File: src/rtl/config_dac_pkg.sv
// -----------------------------------------------------------------------------
// config_dac_pkg
// Shared definitions for the serial DAC configuration sequencer:
//   - state_t : sequencer FSM encoding (IDLE -> SHIFT -> GAP -> IDLE)
//   - CHAN_W  : width of the channel field carried in every frame
//   - frame_w : frame length in bits for a given DAC code width
// -----------------------------------------------------------------------------
package config_dac_pkg;

    localparam int CHAN_W = 8;

    typedef enum logic [1:0] {
        ST_IDLE  = 2'd0,
        ST_SHIFT = 2'd1,
        ST_GAP   = 2'd2
    } state_t;

    // A frame is the channel field followed by the DAC code.
    function automatic int frame_w(input int data_w);
        return CHAN_W + data_w;
    endfunction

endpackage

File: src/rtl/config_dac_fifo.sv
// -----------------------------------------------------------------------------
// config_dac_fifo
// Small first-word-fall-through request FIFO. A push and a pop in the same
// cycle are both honoured, including when the FIFO is full.
// Ports:
//   clk, rst_n       clock, asynchronous active-low reset (empties the FIFO)
//   push, wdata      write strobe and data (caller never pushes when full
//                    unless popping in the same cycle)
//   pop              read strobe (caller never pops when empty)
//   rdata            head entry, valid while empty is low
//   full, empty      occupancy flags
// -----------------------------------------------------------------------------
module config_dac_fifo #(
    parameter int WIDTH = 24,
    parameter int DEPTH = 4
) (
    input  logic             clk,
    input  logic             rst_n,
    input  logic             push,
    input  logic [WIDTH-1:0] wdata,
    input  logic             pop,
    output logic [WIDTH-1:0] rdata,
    output logic             full,
    output logic             empty
);

    localparam int PTR_W = $clog2(DEPTH);

    logic [WIDTH-1:0] mem [DEPTH];
    logic [PTR_W-1:0] wr_ptr;
    logic [PTR_W-1:0] rd_ptr;
    logic [PTR_W:0]   count;

    // Pointers wrap naturally because DEPTH is a power of two.
    always_ff @(posedge clk or negedge rst_n) begin
        if (!rst_n) begin
            wr_ptr <= '0;
            rd_ptr <= '0;
            count  <= '0;
        end else begin
            if (push) wr_ptr <= wr_ptr + PTR_W'(1);
            if (pop)  rd_ptr <= rd_ptr + PTR_W'(1);
            case ({push, pop})
                2'b10:   count <= count + (PTR_W+1)'(1);
                2'b01:   count <= count - (PTR_W+1)'(1);
                default: count <= count;
            endcase
        end
    end

    always_ff @(posedge clk) begin
        if (push) mem[wr_ptr] <= wdata;
    end

    assign rdata = mem[rd_ptr];
    assign full  = (count == (PTR_W+1)'(DEPTH));
    assign empty = (count == '0);

endmodule

File: src/rtl/config_dac_seq.sv
// -----------------------------------------------------------------------------
// config_dac_seq
// Accepts toggle-style configuration requests, queues {channel, code} frames
// and shifts each one out MSB first on a 3-wire DAC interface.
// Optional feature macro: CONFIG_DAC_READBACK_EN keeps a per-channel shadow of
// the last completed code, read combinationally through rd_chan_i/rd_data_o.
// Without it rd_data_o is tied to zero.
// Ports:
//   clk, rst_n            clock, asynchronous active-low reset
//   cfg_req_i             request toggle; every level change is one request
//   cfg_chan_i/cfg_data_i target channel and DAC code, sampled with the request
//   cfg_busy_o            FIFO non-empty or frame in progress
//   cfg_done_o            one-cycle pulse per completed frame
//   cfg_err_o             sticky: [0] FIFO overflow, [1] invalid channel
//   dac_sclk_o            serial clock, idle low
//   dac_sync_n_o          frame select, active low
//   dac_sdi_o             serial data, MSB first
//   rd_chan_i/rd_data_o   shadow readback
// -----------------------------------------------------------------------------
module config_dac_seq
    import config_dac_pkg::*;
#(
    parameter int NUM_CH  = 4,
    parameter int DATA_W  = 16,
    parameter int DEPTH   = 4,
    parameter int CLK_DIV = 4
) (
    input  logic              clk,
    input  logic              rst_n,
    input  logic              cfg_req_i,
    input  logic [7:0]        cfg_chan_i,
    input  logic [DATA_W-1:0] cfg_data_i,
    output logic              cfg_busy_o,
    output logic              cfg_done_o,
    output logic [1:0]        cfg_err_o,
    output logic              dac_sclk_o,
    output logic              dac_sync_n_o,
    output logic              dac_sdi_o,
    input  logic [7:0]        rd_chan_i,
    output logic [DATA_W-1:0] rd_data_o
);

    localparam int FRAME_W = frame_w(DATA_W);
    localparam int BIT_W   = $clog2(FRAME_W);
    localparam int IDX_W   = (NUM_CH > 1) ? $clog2(NUM_CH) : 1;
    localparam logic [7:0]       DIV_LAST = 8'(CLK_DIV - 1);
    localparam logic [BIT_W-1:0] BIT_LAST = BIT_W'(FRAME_W - 1);

    state_t             state_q, state_d;
    logic               req_q;
    logic               strobe;
    logic               chan_ok;
    logic               fifo_push, fifo_pop, fifo_full, fifo_empty;
    logic [FRAME_W-1:0] fifo_rdata;
    logic [FRAME_W-1:0] shreg;
    logic [7:0]         div_cnt;
    logic [BIT_W-1:0]   bit_cnt;
    logic               sclk_q;
    logic               div_last;

    assign strobe    = cfg_req_i ^ req_q;
    assign chan_ok   = ({1'b0, cfg_chan_i} < 9'(NUM_CH));
    assign fifo_pop  = (state_q == ST_IDLE) && !fifo_empty;
    // A pop in the same cycle frees a slot, so a full FIFO still accepts.
    assign fifo_push = strobe && chan_ok && (!fifo_full || fifo_pop);
    assign div_last  = (div_cnt == DIV_LAST);

    always_ff @(posedge clk or negedge rst_n) begin
        if (!rst_n) begin
            req_q     <= 1'b0;
            cfg_err_o <= 2'b00;
        end else begin
            req_q        <= cfg_req_i;
            cfg_err_o[0] <= cfg_err_o[0] | (strobe && chan_ok && fifo_full && !fifo_pop);
            cfg_err_o[1] <= cfg_err_o[1] | (strobe && !chan_ok);
        end
    end

    config_dac_fifo #(
        .WIDTH (FRAME_W),
        .DEPTH (DEPTH)
    ) u_fifo (
        .clk   (clk),
        .rst_n (rst_n),
        .push  (fifo_push),
        .wdata ({cfg_chan_i, cfg_data_i}),
        .pop   (fifo_pop),
        .rdata (fifo_rdata),
        .full  (fifo_full),
        .empty (fifo_empty)
    );

    always_ff @(posedge clk or negedge rst_n) begin
        if (!rst_n) state_q <= ST_IDLE;
        else        state_q <= state_d;
    end

    always_comb begin
        state_d = state_q;
        case (state_q)
            ST_IDLE:  if (!fifo_empty) state_d = ST_SHIFT;
            ST_SHIFT: if (div_last && sclk_q && (bit_cnt == BIT_LAST)) state_d = ST_GAP;
            ST_GAP:   if (div_last) state_d = ST_IDLE;
            default:  state_d = ST_IDLE;
        endcase
    end

    // Bit timing: each bit is CLK_DIV cycles with SCLK low, then CLK_DIV high.
    always_ff @(posedge clk or negedge rst_n) begin
        if (!rst_n) begin
            div_cnt <= '0;
            bit_cnt <= '0;
            sclk_q  <= 1'b0;
        end else begin
            case (state_q)
                ST_SHIFT: begin
                    if (div_last) begin
                        div_cnt <= '0;
                        sclk_q  <= !sclk_q;
                        if (sclk_q) bit_cnt <= bit_cnt + BIT_W'(1);
                    end else begin
                        div_cnt <= div_cnt + 8'd1;
                    end
                end
                ST_GAP: begin
                    div_cnt <= div_last ? 8'd0 : div_cnt + 8'd1;
                    sclk_q  <= 1'b0;
                end
                default: begin
                    div_cnt <= '0;
                    bit_cnt <= '0;
                    sclk_q  <= 1'b0;
                end
            endcase
        end
    end

    // Next bit is presented at the falling SCLK edge that ends each bit.
    always_ff @(posedge clk) begin
        if (fifo_pop)
            shreg <= fifo_rdata;
        else if ((state_q == ST_SHIFT) && div_last && sclk_q)
            shreg <= shreg << 1;
    end

    // Outputs decode registered state only, so reset forces idle levels at once.
    assign dac_sync_n_o = (state_q != ST_SHIFT);
    assign dac_sclk_o   = (state_q == ST_SHIFT) && sclk_q;
    assign dac_sdi_o    = (state_q == ST_SHIFT) && shreg[FRAME_W-1];
    assign cfg_done_o   = (state_q == ST_GAP) && div_last;
    assign cfg_busy_o   = !fifo_empty || (state_q != ST_IDLE);

`ifdef CONFIG_DAC_READBACK_EN
    logic [DATA_W-1:0] shadow [NUM_CH];
    logic [IDX_W-1:0]  cur_chan;
    logic [DATA_W-1:0] cur_data;

    // The shift register is consumed while shifting, so keep the frame's
    // channel and code aside for the shadow update at completion.
    always_ff @(posedge clk) begin
        if (fifo_pop) begin
            cur_chan <= fifo_rdata[DATA_W +: IDX_W];
            cur_data <= fifo_rdata[DATA_W-1:0];
        end
    end

    always_ff @(posedge clk or negedge rst_n) begin
        if (!rst_n) begin
            for (int i = 0; i < NUM_CH; i++) shadow[i] <= '0;
        end else if (cfg_done_o) begin
            shadow[cur_chan] <= cur_data;
        end
    end

    assign rd_data_o = ({1'b0, rd_chan_i} < 9'(NUM_CH)) ? shadow[rd_chan_i[IDX_W-1:0]] : '0;
`else
    logic unused_rd;
    assign unused_rd = ^rd_chan_i;
    assign rd_data_o = '0;
`endif

endmodule

File: config.mk
export PLATFORM = ihp-sg13g2
export DESIGN_NAME = config_dac_seq
export DESIGN_NICKNAME = d
export VERILOG_FILES = /design/src/rtl/config_dac_pkg.sv /design/src/rtl/config_dac_fifo.sv /design/src/rtl/config_dac_seq.sv
export SDC_FILE = /design/constraint.sdc
export NUM_CORES = 1
export LEC_CHECK = 0
export BUFFER_PORTS_ARGS = -buffer_cell sg13g2_buf_2
export CORE_MARGIN = 17
export CORE_UTILIZATION = 53
export DETAILED_ROUTE_END_ITERATION = 7
export PLACE_DENSITY_LB_ADDON = 0.25
export SYNTH_ARGS = -nofsm -noshare
export SYNTH_HDL_FRONTEND = slang
export SYNTH_SLANG_ARGS = --single-unit
File: constraint.sdc
create_clock -name clk -period 1.8 [get_ports clk]
set_input_delay 0.27 -clock clk [delete_from_list [all_inputs] [get_ports clk]]
set_output_delay 0.27 -clock clk [all_outputs]
set_load 0.005 [all_outputs]
==> summary.md, run 1 <==
| Metric | Value |
|---|---|
| Outcome | `finished with violations` |
| Failing checks | `fanout limit` |
| Yosys warnings | `1` |
| Post-cts gate resize count | `0` |
| Max FO, Critical Path | `6` |
| Worst Tran Pin Value | `between 0.3 and 0.4 ns` |
| CTS tree | `built` |
| Global placement routability congestion | `between 0.4 and 0.5` |
| CP arrival | `around 1.3 ns` |
| Aggregate global routing overflow | `0` |
| # DRC | `0` |
| Worst Skew | `between 0.007 and 0.008 ns` |
| Power Dens Cells | `577.1 nW/µm²` |
| First-pass GRT wire length | `roughly 30 mm` |
| Cell variety after synth | `36` |
| Unrepaired setup endpoints after global routing | `no` |
| Max-cap viol count | `0` |
| Chip Width | `~190 µm` |
| Initial antenna violation count | `0` |
| Crit path largest cell delay | `about 0.28 ns` |
| Share of cells above drive strength 1 | `15.44%` |
| Setup crit end kind | `output pin` |
| Critical path type | `reg -> out` |
| Critical Path RT | `about 1.5 ns` |
| Via count | `about 4000` |
| NumNets Final | `~730` |
| Die Height | `186.6 µm` |
| Worst-Skew Late Latency | `0.37 ns` |
| Drt via density | `roughly 5.7` |
| Achievable clock frequency | `641.7 MHz` |
| Min-Delay Path Class | `in -> reg` |
| Leakage | `581.4 nW` |
| Cell Rows | `39` |
| CP max stage cell | `or4_1` |
| Number of global-route vias before repair | `approximately 4400` |
| Yosys reg bits | `about 150` |
| Final period util | `86.58%` |
| Synth Area per Inst | `about 26 µm²` |
| Setup TNS | `0 ns` |
| CTS H-Tree Depth | `5` |
| Setup WS post-layout | `0.2415 ns` |
| Top-count cell post-synth | `dfrbpq_1` |
| Tapcell count | `0` |
| Post-Syn Area | `approximately 12000 µm²` |
| CP Cell Sequence | `or4_1 > nor3_2 > and2_1 > buf_2` |
| Core Footprint | `22430 µm²` |
| Top post-synthesis cells by area | `dfrbpq_1, mux2_1, mux4_1` |
| Worst slew margin | `87.07%` |
| Commonest cells post-synth | `dfrbpq_1, mux2_1, buf_1` |
| Final Slew Violations | `0` |
| Top-area cell type share of the netlist area | `between 50% and 60%` |
| Hold Vio Cnt, Final | `0` |
| Tot GR Track Use | `7.515%` |
| Register area share after synthesis | `about 58%` |
| Cells after Synth | `between 400 and 500` |
| Max-fanout violation count | `1` |
| Num CTS Buffers | `49` |
| ANT nets after route | `0` |
| Synth area leader | `dfrbpq_1` |
| Setup-failing EPs final | `0` |
| CP Launch Type | `flip-flop` |
| Reg clk slew, reported paths | `0.03 ns` |
| Routed length per instance | `~26 µm` |
| Clk root buf | `buf_8` |
| Pre-CTS setup slack | `0.001323 ns` |
| Die ar. | `roughly 35000 µm²` |
| VDD IR-drop max | `6929 µV` |
| Largest net degree at the start of global routing | `17` |
| Clock Path Buffers | `3` |
| Pre-antenna DRT Iters | `4` |
| Routed WL | `18.61 mm` |
| Area delta synth->final | `21.15%` |
| Initial cell density of the core | `approximately 55%` |
| Clock sink total | `146` |
| Iter 0 DRT Violations | `229` |
| Dpl hpwl | `~13 mm` |
| Final Critical Period | `1.558 ns` |
| Number of primary I/O pins | `58` |
| Post-synth top flop | `dfrbpq_1` |
| IO buf count | `33` |
| N_diodes | `0` |
## repair_timing
action	CTS	global route
endpoints found under the setup margin	0	31
setup buffers	0	7
hold endpoints to repair	1	0
hold buffers	1	0
## cell type report
| class | instances | area, µm² |
|---|---|---|
| Fill cell | 979 | 7475 |
| Clock inverter | 14 | 76.20 |
| Inverter | 6 | 32.66 |
| Sequential cell | 146 | 7152 |
| Clock buffer | 49 | 1504 |
| Tie cell | 136 | 987.0 |
| Timing Repair Buffer | 77 | 720.3 |
| Multi-Input combinational cell | 278 | 4483 |
## layer usage
metal   vias up  global-route usage (%)  wire [µm]
Metal2     1804                   20.04      10650
Metal4        0                       0        275
Metal3       60                   11.01       7684
Metal5        -                       0          0
Metal1     2137                       -          -
## worst paths after layout
path	startpoint	to	slack (ns)	depth (start not counted)
worst max-delay path	div_cnt[4]$_DFF_PN0_	cfg_done_o	0.24	4
worst min-delay path	cfg_data_i[8]	u_fifo.mem[3][8]$_DFFE_PP_	0.12	2
worst max register to register	div_cnt[4]$_DFF_PN0_	shreg[11]$_DFFE_PP_	0.25	6
worst min register to register	u_fifo.mem[0][22]$_DFFE_PP_	u_fifo.mem[0][22]$_DFFE_PP_	0.27	1
max in group asynchronous	rst_n	bit_cnt[4]$_DFFE_PN0P_	1.21	3
min in group asynchronous	rst_n	cfg_err_o[0]$_DFF_PN0_	0.16	1
## kinds of logic (layout without fill, tap and decap cells)
kind of cell | Yosys count | count (layout) | synth area share [%]
xor+xnor | 17 | 17 | 1.999
other cells | 2 | 136 | 0.1176
compound gates | 19 | 19 | 1.572
flops | 146 | 146 | 57.94
mux | 142 | 142 | 24.81
simple gates | 100 | 100 | 7.937
buf+inv | 54 | 146 | 5.629
## cell usage in the layout, fill, tap and decap left out, drive strengths merged
cell	netlist	final
nand2b	3	3
buf	48	125
a221oi	1	1
xnor2	11	11
nor2	17	17
nand4	6	6
or4	3	3
dfrbpq	146	146
o21ai	9	9
nor3	4	4
tiehi	1	120
and2	11	11
nor2b	23	23
and3	3	3
or2	2	2
a21oi	4	4
mux2	118	118
tielo	1	16
dlygate4sd3	0	1
inv	6	20
a22oi	1	1
nand3	3	3
and4	2	2
nand3b	1	1
mux4	24	24
nand2	15	15
a21o	4	4
xor2	6	6
nor4	7	7
## flip-flops by register name (all words and copies together), names as in the netlist
| register | flops |
|---|---|
| u_fifo.count | 3 |
| cfg_err_o | 2 |
| sclk_q | 1 |
| bit_cnt | 5 |
| state_q | 2 |
| u_fifo.mem | 96 |
| shreg | 24 |
| req_q | 1 |
| u_fifo.rd_ptr | 2 |
| div_cnt | 8 |
| u_fifo.wr_ptr | 2 |
## where the power goes
part	switching (mW)	internal [mW]	total [mW]
Combinational	0.110	0.109	0.219
Sequential	0.0553	4.56	4.62
Clock	1.14	2.65	3.80
Total	1.31	7.32	8.63
## critical path: cells and delay by family, from the launching register on
| family | cells | cell delay, ns |
|---|---|---|
| and+or+nand+nor | 3 | 0.64 |
| DFF | 1 | 0.21 |
| buffers and inverters | 1 | 0.08 |
## through the flow
step	std cells	power (mW)	util [%]	area, µm²	hold WS (ns)
after floorplan	614	4.795	-	13320	0.2541
after global placement	635	4.840	59.22	13280	0.2646
after detailed placement	635	4.859	59.22	13280	0.2663
after CTS	699	8.662	66.34	14880	0.09675
after global routing	706	8.864	66.67	14960	0.08957
final	706	8.632	66.67	14960	0.1194
Note: power is estimated with default switching activity, not from simulation.
==> inputs of run 2 (changes only) <==
--- a/config.mk
+++ b/config.mk
@@ -9,7 +9,7 @@
 export CORE_MARGIN = 17
 export CORE_UTILIZATION = 53
 export DETAILED_ROUTE_END_ITERATION = 7
-export PLACE_DENSITY_LB_ADDON = 0.25
+export PLACE_DENSITY = 0.75
 export SYNTH_ARGS = -nofsm -noshare
 export SYNTH_HDL_FRONTEND = slang
 export SYNTH_SLANG_ARGS = --single-unit
==> summary.md, run 2 (same netlist as run 1, synthesis figures left out) <==
| Metric | Value |
|---|---|
| Post-Layout Cell Count | `701 (-0.71%)` |
| Worst slew margin | `85.67% (-1.4 points)` |
| Pre-CTS setup slack | `0.1384 ns (+0.1371 ns)` |
| Int Power | `7.323 mW (about the same)` |
| Tapcell count | `0 (unchanged)` |
| Critical path type | `in -> reg` |
| Tot GR Track Use | `7.481% (-0.034 points)` |
| Clock sink total | `146 (unchanged)` |
| Routed length per instance | `26.61 µm (+0.95%)` |
| Post-cts gate resize count | `0 (unchanged)` |
| Unrepaired setup endpoints after global routing | `no` |
| CTS H-Tree Depth | `5 (unchanged)` |
| # DRC | `0 (unchanged)` |
| Sw frac | `15.15% (about the same)` |
| Worst Tran Pin Value | `0.3594 ns (+0.03511 ns)` |
| Biggest registers after layout | `u_fifo.mem: 96 flops, shreg: 24 flops, div_cnt: 8 flops` |
| Share of cells above drive strength 1 | `15.41% (-0.033 points)` |
| Pre-antenna DRT Iters | `4 (unchanged)` |
| VDD IR-drop max | `5236 µV (-24%)` |
| Worst Skew | `0.01366 ns (+0.006456 ns)` |
| N_diodes | `0 (unchanged)` |
| Max-cap viol count | `0 (unchanged)` |
| Tot Pwr | `8.631 mW (about the same)` |
| Number of global-route vias before repair | `4389 (-0.54%)` |
| Global placement routability congestion | `0.4512 (-0.79%)` |
| Top register by number of flip-flops | `u_fifo.mem` |
| Worst-Skew Late Latency | `0.37 ns (about the same)` |
| Dpl hpwl | `13.45 mm (+0.23%)` |
| Critical Path RT | `2.04 ns (+0.51 ns)` |
| Chip Width | `186.6 µm (unchanged)` |
| Commonest cells after routing, fill and taps aside | `dfrbpq_1, tiehi, mux2_1, buf_2, buf_8` |
| Part of the power in registers | `53.5% (about the same)` |
| Cell Rows | `39 (unchanged)` |
| Comb pwr share | `2.5% (about the same)` |
| Achievable clock frequency | `632.8 MHz (-1.4%)` |
| Max-fanout violation count | `1 (unchanged)` |
| Drt via density | `5.729 (+1.1%)` |
| Min-Delay Path Class | `in -> reg` |
| Final Slew Violations | `0 (unchanged)` |
| Setup WS post-layout | `0.2198 ns (-0.02175 ns)` |
| Worst hold slack | `0.1189 ns (-0.0004870 ns)` |
| Outcome | `finished with violations` |
| Util after Layout | `66.38% (-0.29 points)` |
| Die ar. | `34830 µm² (unchanged)` |
| Hold Vio Cnt, Final | `0 (unchanged)` |
| Aggregate global routing overflow | `0 (unchanged)` |
| NumNets Final | `724 (-0.69%)` |
| Via count | `4016 (+0.37%)` |
| Final Critical Period | `1.580 ns (+0.02175 ns)` |
| IO buf count | `33 (unchanged)` |
| Setup-failing EPs final | `0 (unchanged)` |
| Die Height | `186.6 µm (unchanged)` |
| Clk root buf | `buf_8` |
| ANT nets after route | `0 (unchanged)` |
| Power Dens Cells | `579.6 nW/µm² (+0.43%)` |
| Core Footprint | `22430 µm² (unchanged)` |
| Leakage | `582.4 nW (+0.17%)` |
| Iter 0 DRT Violations | `240 (+4.8%)` |
| Final period util | `87.79% (+1.2 points)` |
| Routed WL | `18.66 mm (+0.24%)` |
| Num CTS Buffers | `49 (unchanged)` |
| Part of the power in the clock network | `44.0% (about the same)` |
| Most common cell after layout, fill and taps aside | `dfrbpq_1` |
| Setup TNS | `0 ns (unchanged)` |
| Final Instance Area | `14890 µm² (-0.44%)` |
| Placed cell count | `637 (+0.31%)` |
| Largest net degree at the start of global routing | `17 (unchanged)` |
| CP Launch Type | `input pin` |
| Initial antenna violation count | `0 (unchanged)` |
| Placed cell areas | `13290 µm² (about the same)` |
| Max FO, Critical Path | `6 (unchanged)` |
| Failing checks | `fanout limit` |
| CTS tree | `built` |
| Number of primary I/O pins | `58 (unchanged)` |
| NetSw | `1.307 mW (about the same)` |
| Initial cell density of the core | `55.04% (unchanged)` |
| CP arrival | `1.82 ns (+0.53 ns)` |
| Setup crit end kind | `flip-flop` |
| Max FFs per register | `96 (unchanged)` |
| Reg clk slew, reported paths | `0.02 ns (about the same)` |
| First-pass GRT wire length | `29.87 mm (+0.21%)` |
| Clock Path Buffers | `3 (unchanged)` |
| Area delta synth->final | `20.62%` |
-- run 2: cell count changes in the layout (fill, tap and decap cells not counted), sizes merged --
cell,previous run,this run
buf,125,120
-- run 2: power by group through the flow --
stage / logic [mW] / clock network, mW / registers (mW)
6_report: 0.217 / 3.80 / 4.62
4_1_cts: 0.208 / 3.84 / 4.62
5_1_grt: 0.241 / 4.00 / 4.63
3_5_place_dp: 0.207 / 0 / 4.65
2_1_floorplan: 0.171 / 0 / 4.62
3_3_place_gp: 0.197 / 0 / 4.64
-- run 2: final cells by class --
| cell class | count | area (µm²) |
|---|---|---|
| clock buffer | 49 | 1504 |
| timing repair buffer | 72 | 655.0 |
| clock inverter | 14 | 76.20 |
| sequential | 146 | 7152 |
| inverter | 6 | 32.66 |
| multi-input combinational | 278 | 4483 |
| tie | 136 | 987.0 |
| fill | 983 | 7541 |
-- run 2: path summary, 6_finish.rpt --
path / from / endpoint / slack (ns) / cells past startpoint
max in group asynchronous: rst_n / bit_cnt[4]$_DFFE_PN0P_ / 1.37 / 2
max reg2reg: div_cnt[4]$_DFF_PN0_ / shreg[18]$_DFFE_PP_ / 0.36 / 6
min: cfg_data_i[8] / u_fifo.mem[3][8]$_DFFE_PP_ / 0.12 / 2
min reg2reg: u_fifo.mem[0][23]$_DFFE_PP_ / u_fifo.mem[0][23]$_DFFE_PP_ / 0.27 / 1
min in group asynchronous: rst_n / div_cnt[1]$_DFF_PN0_ / 0.13 / 1
max: cfg_req_i / u_fifo.mem[1][16]$_DFFE_PP_ / 0.22 / 8
-- run 2: metal layers --
layer,global-route usage (%),part of all wire [%],wire length (µm)
Metal2,19.25,56,10460
Metal3,11.51,42,7763
Metal4,0,2.3,433
Metal5,0,0,0
-- run 2: repair_timing --
item	4_1_cts	5_1_grt
setup endpoints to repair	0	0
setup buffers	0	0
endpoints found under the hold margin	0	1
hold buffers	0	1
-- run 2: critical path: stages --
cell           delay, ns
dlygate4sd3_1       0.36
buf_2               0.08
xor2_1              0.12
nand3_1             0.10
buf_1               0.15
nor4_2              0.34
buf_4               0.24
mux2_1              0.17
==> inputs of run 3 (changes only) <==
--- a/config.mk
+++ b/config.mk
@@ -12,4 +12,5 @@
 export PLACE_DENSITY = 0.75
 export SYNTH_ARGS = -nofsm -noshare
 export SYNTH_HDL_FRONTEND = slang
+export SYNTH_HIERARCHICAL = 1
 export SYNTH_SLANG_ARGS = --single-unit
==> summary.md, run 3 <==
| Metric | Value |
|---|---|
| Comb pwr share | `13.0% (+11 points)` |
| Critical Path RT | `1.53 ns (-0.51 ns)` |
| Clock sink total | `146 (unchanged)` |
| Outcome | `finished with violations` |
| Via count | `4175 (+4.0%)` |
| Most common cell after layout, fill and taps aside | `dfrbpq_1` |
| Tot GR Track Use | `7.893% (+0.41 points)` |
| Number of global-route vias before repair | `4585 (+4.5%)` |
| Critical path type | `reg -> out` |
| Pre-antenna DRT Iters | `4 (unchanged)` |
| Placed cell areas | `13490 µm² (+1.5%)` |
| Part of the power in the clock network | `36.5% (-7.5 points)` |
| Top-area cell type share of the netlist area | `58.94% (+1.0 points)` |
| Clk root buf | `buf_8` |
| # DRC | `0 (unchanged)` |
| Commonest cells after routing, fill and taps aside | `dfrbpq_1, tiehi, mux2_1, buf_8, buf_2` |
| Tot Pwr | `10.42 mW (+21%)` |
| Die Height | `185.3 µm (-0.69%)` |
| Cells after Synth | `500 (+4.2%)` |
| Global placement routability congestion | `0.4606 (+2.1%)` |
| Dpl hpwl | `13.48 mm (+0.23%)` |
| Achievable clock frequency | `618.1 MHz (-2.3%)` |
| Min-Delay Path Class | `in -> async` |
| Cell Rows | `39 (unchanged)` |
| Hold Vio Cnt, Final | `0 (unchanged)` |
| Max-cap viol count | `0 (unchanged)` |
| Worst Skew | `0.005530 ns (-0.008132 ns)` |
| NetSw | `1.899 mW (+45%)` |
| VDD IR-drop max | `7000 µV (+34%)` |
| Drt via density | `5.696 (-0.58%)` |
| Final Slew Violations | `0 (unchanged)` |
| Worst-Skew Late Latency | `0.37 ns (about the same)` |
| IO buf count | `33 (unchanged)` |
| N_diodes | `0 (unchanged)` |
| Post-Syn Area | `12140 µm² (-1.7%)` |
| Leakage | `559.8 nW (-3.9%)` |
| Setup TNS | `0 ns (unchanged)` |
| Max FFs per register | `96 (unchanged)` |
| Core Footprint | `22220 µm² (-0.95%)` |
| Setup-failing EPs final | `0 (unchanged)` |
| CP max stage cell | `or4_1` |
| Part of the power in registers | `50.5% (-3.0 points)` |
| Failing checks | `fanout limit` |
| Yosys warnings | `4 (+3)` |
| Num CTS Buffers | `49 (unchanged)` |
| Initial antenna violation count | `0 (unchanged)` |
| Chip Width | `185.3 µm (-0.69%)` |
| Commonest cells post-synth | `dfrbpq_1, mux2_1, nand2_1` |
| NumNets Final | `756 (+4.4%)` |
| Biggest registers after layout | `u_fifo/mem: 96 flops, shreg: 24 flops, div_cnt: 8 flops` |
| Power Dens Cells | `690.4 nW/µm² (+19%)` |
| Crit path largest cell delay | `0.32 ns (-0.04 ns)` |
| Worst slew margin | `83.92% (-1.7 points)` |
| Largest net degree at the start of global routing | `17 (unchanged)` |
| Register area share after synthesis | `58.94% (+1.0 points)` |
| Top register by number of flip-flops | `u_fifo/mem` |
| Unrepaired setup endpoints after global routing | `no` |
| CTS H-Tree Depth | `5 (unchanged)` |
| Tapcell count | `0 (unchanged)` |
| Clock Path Buffers | `3 (unchanged)` |
| Max-fanout violation count | `1 (unchanged)` |
| Initial cell density of the core | `54.62% (-0.41 points)` |
| Yosys reg bits | `146 (unchanged)` |
| Max FO, Critical Path | `8 (+2)` |
| Post-synth top flop | `dfrbpq_1` |
| Cell variety after synth | `38 (+5.6%)` |
| Reg clk slew, reported paths | `0.03 ns (about the same)` |
| Sw frac | `18.23% (+3.1 points)` |
| Aggregate global routing overflow | `0 (unchanged)` |
| # Post-CTS Setup Buffers | `0 (unchanged)` |
| CTS tree | `built` |
| Die ar. | `34350 µm² (-1.4%)` |
| CP Cell Sequence | `or4_1 > nor3_1 > and2_1 > buf_2` |
| Final period util | `89.88% (+2.1 points)` |
| Number of primary I/O pins | `58 (unchanged)` |
| Top-count cell post-synth | `dfrbpq_1` |
| Routed WL | `19.39 mm (+3.9%)` |
| CP arrival | `1.35 ns (-0.47 ns)` |
| Final Instance Area | `15090 µm² (+1.3%)` |
| Worst Tran Pin Value | `0.4032 ns (+0.04379 ns)` |
| Setup crit end kind | `output pin` |
| Iter 0 DRT Violations | `161 (-33%)` |
| CP Launch Type | `flip-flop` |
| Synth Area per Inst | `24.27 µm² (-5.6%)` |
| Routed length per instance | `26.45 µm (-0.60%)` |
| ANT nets after route | `0 (unchanged)` |
| Share of cells above drive strength 1 | `15.55% (+0.15 points)` |
| First-pass GRT wire length | `30.97 mm (+3.7%)` |
| Area delta synth->final | `24.34%` |
| Final Critical Period | `1.618 ns (+0.03762 ns)` |
| Top post-synthesis cells by area | `dfrbpq_1, mux2_1, mux4_1` |
| Int Power | `8.519 mW (+16%)` |
| Synth area leader | `dfrbpq_1` |
## run 3: changes by cell type in the layout (fill, tap and decap cells not counted), sizes merged, moves of 3 or more
cell   delta
nand3    +29
mux2     -21
nand2    +19
a22oi    +18
nor2b    -17
buf       +9
nor3      +8
and2      -7
inv       +4
nand4     -4
a21o      -3
a21oi     -3
nor2      +3
xor2      +3
## run 3: area by class of cell
type | instances | area (µm²)
tie | 136 | 987.0
sequential | 146 | 7152
timing repair buffer | 81 | 887.2
fill | 964 | 7129
clock inverter | 14 | 76.20
inverter | 10 | 61.69
multi-input combinational | 297 | 4422
clock buffer | 49 | 1504
## run 3: final timing paths
kind / depth (start not counted) / slack (ns) / startpoint / to
max in group asynchronous: 2 / 1.41 / rst_n / u_fifo/wr_ptr[0]$_DFFE_PN0P_
max: 4 / 0.18 / div_cnt[4]$_DFF_PN0_ / cfg_done_o
min: 1 / 0.1 / rst_n / bit_cnt[1]$_DFFE_PN0P_
max reg2reg: 10 / 0.27 / u_fifo/count[0]$_DFFE_PN0P_ / u_fifo/mem[0][12]$_DFFE_PP_
min reg2reg: 1 / 0.28 / cfg_err_o[1]$_DFF_PN0_ / cfg_err_o[1]$_DFF_PN0_
min in group clk: 2 / 0.12 / cfg_chan_i[0] / u_fifo/mem[1][16]$_DFFE_PP_
## run 3: layer usage
metal   global-route usage (%)  up-vias  wire, µm
Metal5                       0        -         0
Metal4                       0        0       246
Metal3                   11.97       52      8154
Metal2                   20.53     1884     10990
Metal1                       -     2239         -
## run 3: cells by family after synthesis
kind of cell              share of synthesized area (%)
AOI/OAI and AO/OA                                 2.401
DFF                                               58.94
buffers and inverters                             4.455
and+or+nand+nor                                   9.539
muxes                                             22.10
xor gates and xnor gates                          2.392
other                                            0.1794
## run 3: critical path, delay by kind of cell (launching register included)
family | cells | cell delay [ns]
and+or+nand+nor | 3 | 0.69
DFF | 1 | 0.21
buffers and inverters | 1 | 0.08
## run 3: metrics by stage
step / setup WS (ns) / utilization, % / instances / hold slack, ns
after floorplan: 0.2223 / - / 633 / 0.2670
after global placement: 0.02445 / 60.73 / 669 / 0.2740
after detailed placement: 0.03226 / 60.73 / 669 / 0.2801
after CTS: 0.1594 / 67.92 / 733 / 0.07917
after global routing: 0.06306 / 67.92 / 733 / 0.07387
final: 0.1822 / 67.92 / 733 / 0.09658
## run 3: power groups by stage
| stage | Clock (mW) | Combinational, mW | Sequential, mW |
|---|---|---|---|
| 2_1_floorplan | 0 | 1.19 | 5.19 |
| 3_3_place_gp | 0 | 1.31 | 5.27 |
| 3_5_place_dp | 0 | 1.33 | 5.30 |
| 4_1_cts | 3.84 | 1.35 | 5.27 |
| 5_1_grt | 4.01 | 1.44 | 5.30 |
| 6_report | 3.80 | 1.35 | 5.26 |
## run 3: repair_timing
item | 4_1_cts | 5_1_grt
resized for setup | 0 | 0
hold buffers | 1 | 0
endpoints found under the hold margin | 1 | 0
